==> config.mk <==
export PLATFORM = asap7
export DESIGN_NAME = pipe_ctrl
export DESIGN_NICKNAME = d
export VERILOG_FILES = /design/src/rtl/pipe_ctrl.sv
export SDC_FILE = /design/constraint.sdc
export NUM_CORES = 1
export LEC_CHECK = 0
export BUFFER_PORTS_ARGS = -buffer_cell BUFx2_ASAP7_75t_R
export CORE_ASPECT_RATIO = 2
export CORE_MARGIN = 1.5
export CORE_UTILIZATION = 35
export CORNER = WC
export DETAILED_ROUTE_END_ITERATION = 7
export SLEW_MARGIN = 20
export SYNTH_ARGS = -nofsm -noshare
export SYNTH_HDL_FRONTEND = slang
export SYNTH_SLANG_ARGS = --single-unit
==> constraint.sdc <==
# times in ps, capacitances in fF
create_clock -name clk -period 530 [get_ports clk]
set_input_delay 159 -clock clk [delete_from_list [all_inputs] [get_ports clk]]
set_output_delay 159 -clock clk [all_outputs]
set_load 5 [all_outputs]
==> src/rtl/pipe_ctrl.sv <==
// Pipeline sequencer: resolves load-use, memory-wait and redirect hazards into
// stall / flush_if_id / bubble_ex, and counts stalled cycles.
module pipe_ctrl #(
  parameter int REG_ADDR_W   = 5,
  parameter int FLUSH_CYCLES = 2,
  parameter int CNT_W        = 16
) (
  input  logic                  clk,
  input  logic                  rst_n,
  input  logic [REG_ADDR_W-1:0] id_rs1,
  input  logic                  id_rs1_used,
  input  logic [REG_ADDR_W-1:0] id_rs2,
  input  logic                  id_rs2_used,
  input  logic                  ex_valid,
  input  logic [REG_ADDR_W-1:0] ex_rd,
  input  logic                  ex_is_load,
  input  logic                  ex_redirect,
  input  logic                  mem_req,
  input  logic                  mem_ready,
  input  logic                  perf_clr,
  output logic                  stall,
  output logic                  flush_if_id,
  output logic                  bubble_ex,
  output logic [1:0]            state,
  output logic [CNT_W-1:0]      stall_cnt
);

  typedef enum logic [1:0] {
    RUN      = 2'd0,
    MEM_WAIT = 2'd1,
    FLUSH    = 2'd2
  } state_e;

  localparam logic [2:0]       FLUSH_LOAD = 3'(FLUSH_CYCLES - 1);
  localparam state_e           FLUSH_NEXT = (FLUSH_CYCLES > 1) ? FLUSH : RUN;
  localparam logic [CNT_W-1:0] CNT_MAX    = {CNT_W{1'b1}};

  state_e           state_q, state_d;
  logic [2:0]       fcnt_q, fcnt_d;
  logic             pend_q, pend_d;
  logic [CNT_W-1:0] stall_cnt_q, stall_cnt_d;

  logic lu_haz, mem_haz, redir, mem_done;
  logic stall_c, flush_c, bubble_c;

  assign lu_haz = ex_valid & ex_is_load & (ex_rd != '0) &
                  ((id_rs1_used & (id_rs1 == ex_rd)) |
                   (id_rs2_used & (id_rs2 == ex_rd)));
  assign mem_haz  = mem_req & ~mem_ready;
  assign mem_done = mem_ready | ~mem_req;
  assign redir    = ex_redirect & ex_valid;

  always_comb begin
    state_d  = state_q;
    fcnt_d   = fcnt_q;
    pend_d   = pend_q;
    stall_c  = 1'b0;
    flush_c  = 1'b0;
    bubble_c = 1'b0;
    case (state_q)
      RUN: begin
        if (mem_haz) begin
          stall_c = 1'b1;
          state_d = MEM_WAIT;
          if (redir) pend_d = 1'b1;
        end else if (redir) begin
          flush_c  = 1'b1;
          bubble_c = 1'b1;
          fcnt_d   = FLUSH_LOAD;
          state_d  = FLUSH_NEXT;
        end else if (lu_haz) begin
          bubble_c = 1'b1;
        end
      end
      MEM_WAIT: begin
        // Execute is frozen here, so a redirect seen now is stale and ignored.
        if (!mem_done) begin
          stall_c = 1'b1;
        end else if (pend_q) begin
          pend_d   = 1'b0;
          flush_c  = 1'b1;
          bubble_c = 1'b1;
          fcnt_d   = FLUSH_LOAD;
          state_d  = FLUSH_NEXT;
        end else begin
          state_d = RUN;
        end
      end
      FLUSH: begin
        if (mem_haz) begin
          stall_c = 1'b1;
        end else begin
          flush_c  = 1'b1;
          bubble_c = 1'b1;
          if (fcnt_q <= 3'd1) begin
            fcnt_d  = 3'd0;
            state_d = RUN;
          end else begin
            fcnt_d = fcnt_q - 3'd1;
          end
        end
      end
      default: begin
        state_d = RUN;
        fcnt_d  = 3'd0;
        pend_d  = 1'b0;
      end
    endcase
  end

  always_comb begin
    stall_cnt_d = stall_cnt_q;
    if (perf_clr)                              stall_cnt_d = '0;
    else if (stall && stall_cnt_q != CNT_MAX)  stall_cnt_d = stall_cnt_q + 1'b1;
  end

  always_ff @(posedge clk or negedge rst_n) begin
    if (!rst_n) begin
      state_q     <= RUN;
      fcnt_q      <= 3'd0;
      pend_q      <= 1'b0;
      stall_cnt_q <= '0;
    end else begin
      state_q     <= state_d;
      fcnt_q      <= fcnt_d;
      pend_q      <= pend_d;
      stall_cnt_q <= stall_cnt_d;
    end
  end

  // Gated by rst_n so the outputs are quiet for the whole reset window.
  assign stall       = rst_n & stall_c;
  assign flush_if_id = rst_n & flush_c;
  assign bubble_ex   = rst_n & bubble_c;
  assign state       = state_q;
  assign stall_cnt   = stall_cnt_q;

endmodule

# Word level (Yosys, flattened, before mapping)

Cells that the tools add are included.

Register bits after elaboration: 22
Output and inout port bits: 21
Logic and storage cells: 76

Add/sub/neg operators: 2
$lt $le $gt $ge: 1
Equal/unequal tests: 13
Muxes and demuxes: 33
Bitwise logic cells: 15
Reductions and logical operators: 8

Operators with widths:

| operator                | number |
|---|---|
| $mux W16                | 2 |
| $mux W3                 | 6 |
| $add A16 B1 Y16 const B | 1 |
| $ne A16 B16 Y1 const B  | 1 |
| $ne A2 B2 Y1 const B    | 7 |
| $mux W1                 | 13 |
| $mux W2                 | 6 |
| $and A1 B1 Y1           | 10 |
| $eq A5 B5 Y1            | 2 |
| $pmux W1 S3             | 3 |
| $pmux W3 S3             | 1 |
| $reduce_and A4 Y1       | 2 |
| $pmux W2 S3             | 1 |
| $reduce_and A5 Y1       | 1 |
| $reduce_bool A5 Y1      | 1 |
| $le A3 B1 Y1 const B    | 1 |
| $ne A3 B3 Y1 const B    | 1 |
| $not A1 Y1              | 3 |
| $sub A3 B1 Y3 const B   | 1 |
| $eq A2 B1 Y1 const B    | 1 |
| $eq A2 B2 Y1 const B    | 1 |
| $logic_not A2 Y1        | 1 |
| $or A1 B1 Y1            | 2 |
| $pmux W1 S2             | 1 |
| 3 further kinds         | 3 |

# Longest topological paths before layout

Gate-level depths: netlist of the first run.

Word-level depth: 9
Depth in mapped cells: 7

# Worst setup path before layout of the first run

Ideal clock, no wire load.

Path kind: input -> output
Start: input port ex_valid
End: output port bubble_ex
Arrival: 382.1 ps
Data required time: 371.0 ps
Path slack: -11.1 ps
Stages on the path: 5
Cells stage by stage: AND2x2 OA21x2 OA211x2 BUFx2 AO21x1

Longest elaborated chain between the ends: 8

RTL lines:

| element                     | line | RTL |
|---|---|---|
| start, declared             | 14   | `input logic ex_valid,` |
| $and A1 B1 Y1 (3 in series) | 46   | `assign lu_haz = ex_valid & ex_is_load & (ex_rd != '0) &` |
| $mux W1                     | 71   | `end else if (lu_haz) begin` |
| $mux W1 (*)                 | 66   | `end else if (redir) begin` |
| $mux W1 (*)                 | 62   | `if (mem_haz) begin` |
| $pmux W1 S3 (*)             | 60   | `case (state_q)` |
| $and A1 B1 Y1 (*)           | 134  | `assign bubble_ex = rst_n & bubble_c;` |
| end, declared               | 23   | `output logic bubble_ex,` |

Mark *: on every way between the ends. The rest lies on a longest branch, timed or not.

# Worst setup path after layout of the first run

Start: register state_q[0], in the netlist state[0]
End: output port bubble_ex

Longest elaborated chain between the ends: 3

RTL lines:

| element                                    | line | RTL |
|---|---|---|
| start, declared                            | 38   | `state_e state_q, state_d;` |
| start signal, assigned                     | 124  | `state_q <= state_d;` |
| $eq A2 B2 Y1, or another cell as far along | 60   |  |
| $pmux W1 S3 (*)                            | 60   |  |
| $and A1 B1 Y1 (*)                          | 134  |  |

Marks and branches as above.

==> results of run 1 <==
## power breakdown
part | internal, mW | switching [mW] | leakage [nW] | total (mW)
Sequential | 0.0253 | 0.00216 | 41.7 | 0.0275
Clock | 0.00866 | 0.0122 | 6.01 | 0.0208
Combinational | 0.0131 | 0.0132 | 275 | 0.0266
## cell type report
| type | instances | share of cell area [%] |
|---|---|---|
| multi-input combinational | 103 | 38.5 |
| sequential | 22 | 28.4 |
| timing repair buffer | 65 | 16.7 |
| tap | 80 | 7.94 |
| inverter | 26 | 3.92 |
| tie | 22 | 3.28 |
| clock buffer | 3 | 1.04 |
| clock inverter | 1 | 0.248 |
## worst paths after layout
path                       slack (ps)       endpoint  depth (start not counted)       from
max                               -12      bubble_ex                          5   state[0]
min                                88      fcnt_q[2]                          1  fcnt_q[2]
max reg2reg                        64   stall_cnt[0]                          7   state[0]
min reg2reg                        88      fcnt_q[2]                          1  fcnt_q[2]
max in group asynchronous         380  stall_cnt[12]                          2      rst_n
min in group asynchronous         115   stall_cnt[1]                          2      rst_n
## worst register-to-register path: stages (launching register included)
cell and delay [ps]:
DFFASRHQNx1 121, NOR2x1 36, OR4x1 76, BUFx2 41
BUFx2 31, AO21x1 57, XNOR2x2 54, AND2x2 28
## sequential cells by signal, indices dropped and copies added, names as in the netlist
signal and cells:
state 2, fcnt_q 3, pend_q 1, stall_cnt 16
## layout by cell type, fill, tap and decap left out, drive strengths merged, types with 2 or more instances in the layout
master	count
OR4	5
NAND2	6
AND4	6
AOI21	5
NOR2	5
OAI21	6
BUF	68
TIEHI	22
OR2	2
OR3	5
AND3	10
AND2	10
OA21	3
OA211	3
DFFASRHQN	22
AO21	10
OR5	6
INV	27
XNOR2	15
AO32	2
## cell families after synthesis
| logic type | synth area share (%) |
|---|---|
| compound gates | 16.0 |
| xor+xnor | 11.3 |
| buf+inv | 8.42 |
| flops | 38.8 |
| other cells | 0.204 |
| simple gates | 25.3 |
## per-layer routing
layer,GRT usage (%),vias to the layer above,part of all wire (%)
M1,-,684,-
M2,9.53,974,35
M3,11.6,76,55
M4,1.13,21,6.3
M5,1.78,0,4.1
M6,0,0,0
M7,0,-,0
## what timing repair did
action,CTS,global route
setup buffers,6,4
gates resized for setup,6,0
endpoints found under the setup margin,3,3
pin swaps,3,1
==> impl_metrics.yaml, run 1 <==
route:
  ant_nets: 0
  via_count: 1755
  wl_m2_um: 170
  via_per_inst: 5.45
  routedWlPerCell_um: 1.53
  m4WireLength_um: 31
  routed_wirelength_um: 492
  detail_route.iter0.violations: 15
  wl_m3_um: 270
  drcViolationCount: 0
  first_pass_iters: 2
logic_synthesis:
  ys.flop_type: "DFFASRHQNx1"
  syn-cell-area_um2: 21.5
  synth_area_leaders: "DFFASRHQNx1 39%, XNOR2x2 10%, INVx1 5.1%, AND2x2 4.1%, AO21x1 4.1%"
  synth_top_area_share_pct: 38.8
  yosys_register_bits: 22
  ys.warnings.count: 1
  yosys-top-cells-count: "25 x INVx1, 22 x DFFASRHQNx1, 14 x XNOR2x2"
  yosysMostFrequentCell: "INVx1"
  async_flop_share_pct: 100
  yosysUniqueCellTypes: 28
  yosysTopAreaCell: "DFFASRHQNx1"
  syn_inst: 159
  syn_avg_cell_area_um2: 0.135
  synth_seq_area_share_pct: 38.8
cts:
  root_buffer: "BUFx4"
  cts_hold_buf: 0
  cts.sinks: 22
  clkTransAtPathRegs_ps: 38
  h-tree-depth: 1
  clockBufferDepth: 2
  worstSkewPairLatency_ps: 77
  cts_tree: "done"
  cts_buffers: 3
critical_path:
  critical_path_buf_inv_count: 2
  cp-start-kind: "flip-flop"
  crit_type: "reg -> out"
  path_delay_family: "flip-flops"
  crit_fanout: 6
  path_cells: "INVx1 > AND3x1 > OA211x2 > AO21x2 > BUFx6f"
  cp.arrival_ps: 383
  crit_required_ps: 371
  slowest_stage: "DFFASRHQNx1"
  end_kind: "output pin"
  max_stage_delay_ps: 121
global_route:
  grt_pass1_wl_um: 780
  grt_usage_pct: 5.02
  grt_pass1_vias: 1716
  grt_max_degree: 16
  gr-total-overflow: 0
final_layout:
  seqCellArea_um2: 8.34
  multi_input_area_um2: 11.3
  area_growth_pct: 36.7
  final_util_pct: 49.4
  n_antenna_cell: 0
  fin_area_um2: 29.4
  fin_cells: 322
  nets: 268
  nFillCells: 369
  drive_gt1_share_pct: 43.0
timing:
  setup_viol_count_final: 1
  worst_pin_slew_ps: 153
  hold_viol: 0
  skew_ps: 4.68
  rsz0062_at_grt: "yes"
  fin_crit_sh_pct: 102
  slew_violations: 0
  fmax_mhz: 1840
  min_period_ps: 542
  holdWs_ps: 87.8
  tns_ps: -12.3
  relSlewSlack_pct: 52.2
  fin_ws_ps: -12.3
pwr:
  leakage_nw: 322
  power.total_mw: 0.0749
  peakVddDrop_v: 0.00153
  powerDensity_mw_per_mm2: 2550
floorplan:
  placementRows: 40
  core-area_um2: 59.5
  die_area_um2: 120
  ioPinCount: 46
  dieWidth_um: 8.54
  initial_utilization_pct: 36.1
  die-height_um: 14.1
placed_design:
  post_dp_cell_area_um2: 28.1
  hpwl_um: 400
  dp.cells: 308
  pre_cts_ws_ps: -22.0
  port_buffers: 45
  place_congestion: 0.552
min_path:
  min_path_type: "reg -> reg"
outcome:
  status: "finished with violations"
  violations: "negative setup slack"
run:
  drv_cap: 0
No activity file was read; power rests on OpenSTA's default activity.
==> run 2, diff against run 1 <==
--- a/config.mk
+++ b/config.mk
@@ -6,11 +6,14 @@
 export NUM_CORES = 1
 export LEC_CHECK = 0
 export BUFFER_PORTS_ARGS = -buffer_cell BUFx2_ASAP7_75t_R
+export CELL_PAD_IN_SITES_DETAIL_PLACEMENT = 1
+export CELL_PAD_IN_SITES_GLOBAL_PLACEMENT = 1
 export CORE_ASPECT_RATIO = 2
 export CORE_MARGIN = 1.5
 export CORE_UTILIZATION = 35
 export CORNER = WC
 export DETAILED_ROUTE_END_ITERATION = 7
+export PLACE_DENSITY_LB_ADDON = 0.1
 export SLEW_MARGIN = 20
 export SYNTH_ARGS = -nofsm -noshare
 export SYNTH_HDL_FRONTEND = slang
==> impl_metrics.yaml, run 2 (synthesis gave the netlist of run 1 again) <==
route:
  routedWlPerCell_um: 1.75
  routed_wirelength_um: 555
  wl_m3_um: 327
  first_pass_iters: 3
  drcViolationCount: 0
  detail_route.iter0.violations: 14
  m4WireLength_um: 27
  via_per_inst: 5.37
  via_count: 1709
  ant_nets: 0
  wl_m2_um: 152
pwr:
  powerDensity_mw_per_mm2: 2520
  leakage_nw: 311
  peakVddDrop_v: 0.00150
global_route:
  grt_pass1_wl_um: 867
  grt_max_degree: 16
  grt_pass1_vias: 1841
  gr-total-overflow: 0
  grt_usage_pct: 5.77
final_layout:
  fin_area_um2: 29.0
  multi_input_area_um2: 11.3
  n_antenna_cell: 0
  nFillCells: 463
  nets: 265
  area_growth_pct: 35.1
  layout_commonest_cell: "BUFx2"
  seqCellArea_um2: 8.34
  final_cell_mix: "59 x BUFx2, 25 x INVx1, 22 x DFFASRHQNx1, 22 x TIEHIx1, 14 x XNOR2x2"
  final_util_pct: 48.8
  largest_reg_flops: 16
  drive_gt1_share_pct: 42.0
floorplan:
  ioPinCount: 46
  die_area_um2: 120
  initial_utilization_pct: 36.1
  die-height_um: 14.1
  dieWidth_um: 8.54
  placementRows: 40
  core-area_um2: 59.5
timing:
  skew_ps: 4.49
  fin_crit_sh_pct: 103
  fin_ws_ps: -16.0
  min_period_ps: 546
  tns_ps: -16.0
  worst_pin_slew_ps: 158
  slew_violations: 0
  setup_viol_count_final: 1
  rsz0062_at_grt: "yes"
  hold_viol: 0
  holdWs_ps: 88.3
  relSlewSlack_pct: 50.7
  fmax_mhz: 1830
critical_path:
  slowest_stage: "DFFASRHQNx1"
  max_stage_delay_ps: 118
  crit_type: "reg -> out"
  rr_startpoint: "state[1]"
  critical_path_buf_inv_count: 2
  cp.arrival_ps: 387
  path_cells: "INVx1 > OA21x2 > OA211x2 > AO21x2 > BUFx6f"
  crit_fanout: 6
  end_kind: "output pin"
  r2r_cells: 6
  cp-start-kind: "flip-flop"
  cp-startpoint: "state[1]"
  path_delay_family: "compound AO/OA/AOI/OAI gates"
  cp_num_cells: 5
  crit_required_ps: 371
min_path:
  hold_depth: 1
  min_path_type: "reg -> reg"
  hp-start: "fcnt_q[2]"
cts:
  cts_tree: "done"
  worstSkewPairLatency_ps: 75
  root_buffer: "BUFx4"
  clockBufferDepth: 2
  clkTransAtPathRegs_ps: 34
  h-tree-depth: 1
  cts_buffers: 3
  cts.sinks: 22
placed_design:
  hpwl_um: 470
  post_dp_cell_area_um2: 28.1
  place_congestion: 0.545
  port_buffers: 45
  pre_cts_ws_ps: -23.7
outcome:
  violations: "negative setup slack"
  status: "finished with violations"
run:
  drv_cap: 0
## run 2: cell type report
class | count | area share [%]
Inverter | 26 | 3.97
Sequential cell | 22 | 28.7
Clock buffer | 3 | 1.06
Tie cell | 22 | 3.32
Multi-Input combinational cell | 103 | 38.9
Tap cell | 80 | 8.04
Timing Repair Buffer | 62 | 15.9
## run 2: metrics by stage
| step | cells | power, mW |
|---|---|---|
| floorplan | 180 | 0.0468 |
| global placement | 308 | 0.0524 |
| detailed placement | 308 | 0.0532 |
| CTS | 316 | 0.0734 |
| global route | 318 | 0.0761 |
| finish | 318 | 0.0731 |
## run 2: worst paths after layout
path / end / slack (ps)
min reg2reg: fcnt_q[2] / 88
max reg2reg: stall_cnt[11] / 62
min: fcnt_q[2] / 88
max in group asynchronous: stall_cnt[5] / 381
max: bubble_ex / -16
min in group asynchronous: state[1] / 121
## run 2: where the power goes
part	internal (mW)	switching, mW
Combinational	0.0131	0.0135
Clock	0.00804	0.0106
Sequential	0.0254	0.00223
## run 2: repair_timing
action,4_1_cts,5_1_grt
endpoints found under the hold margin,0,0
pin swaps,2,1
resized for setup,4,0
setup buffers,5,2
setup endpoints to repair,3,3
hold buffers,0,0
## run 2: per-layer routing
layer | global-route usage [%] | vias up | part of all wire [%]
M1 | - | 677 | -
M2 | 8.75 | 924 | 27
M3 | 14.0 | 71 | 59
M4 | 1.31 | 37 | 4.9
M5 | 3.39 | 0 | 8.5
M6 | 0 | 0 | 0
M7 | 0 | - | 0
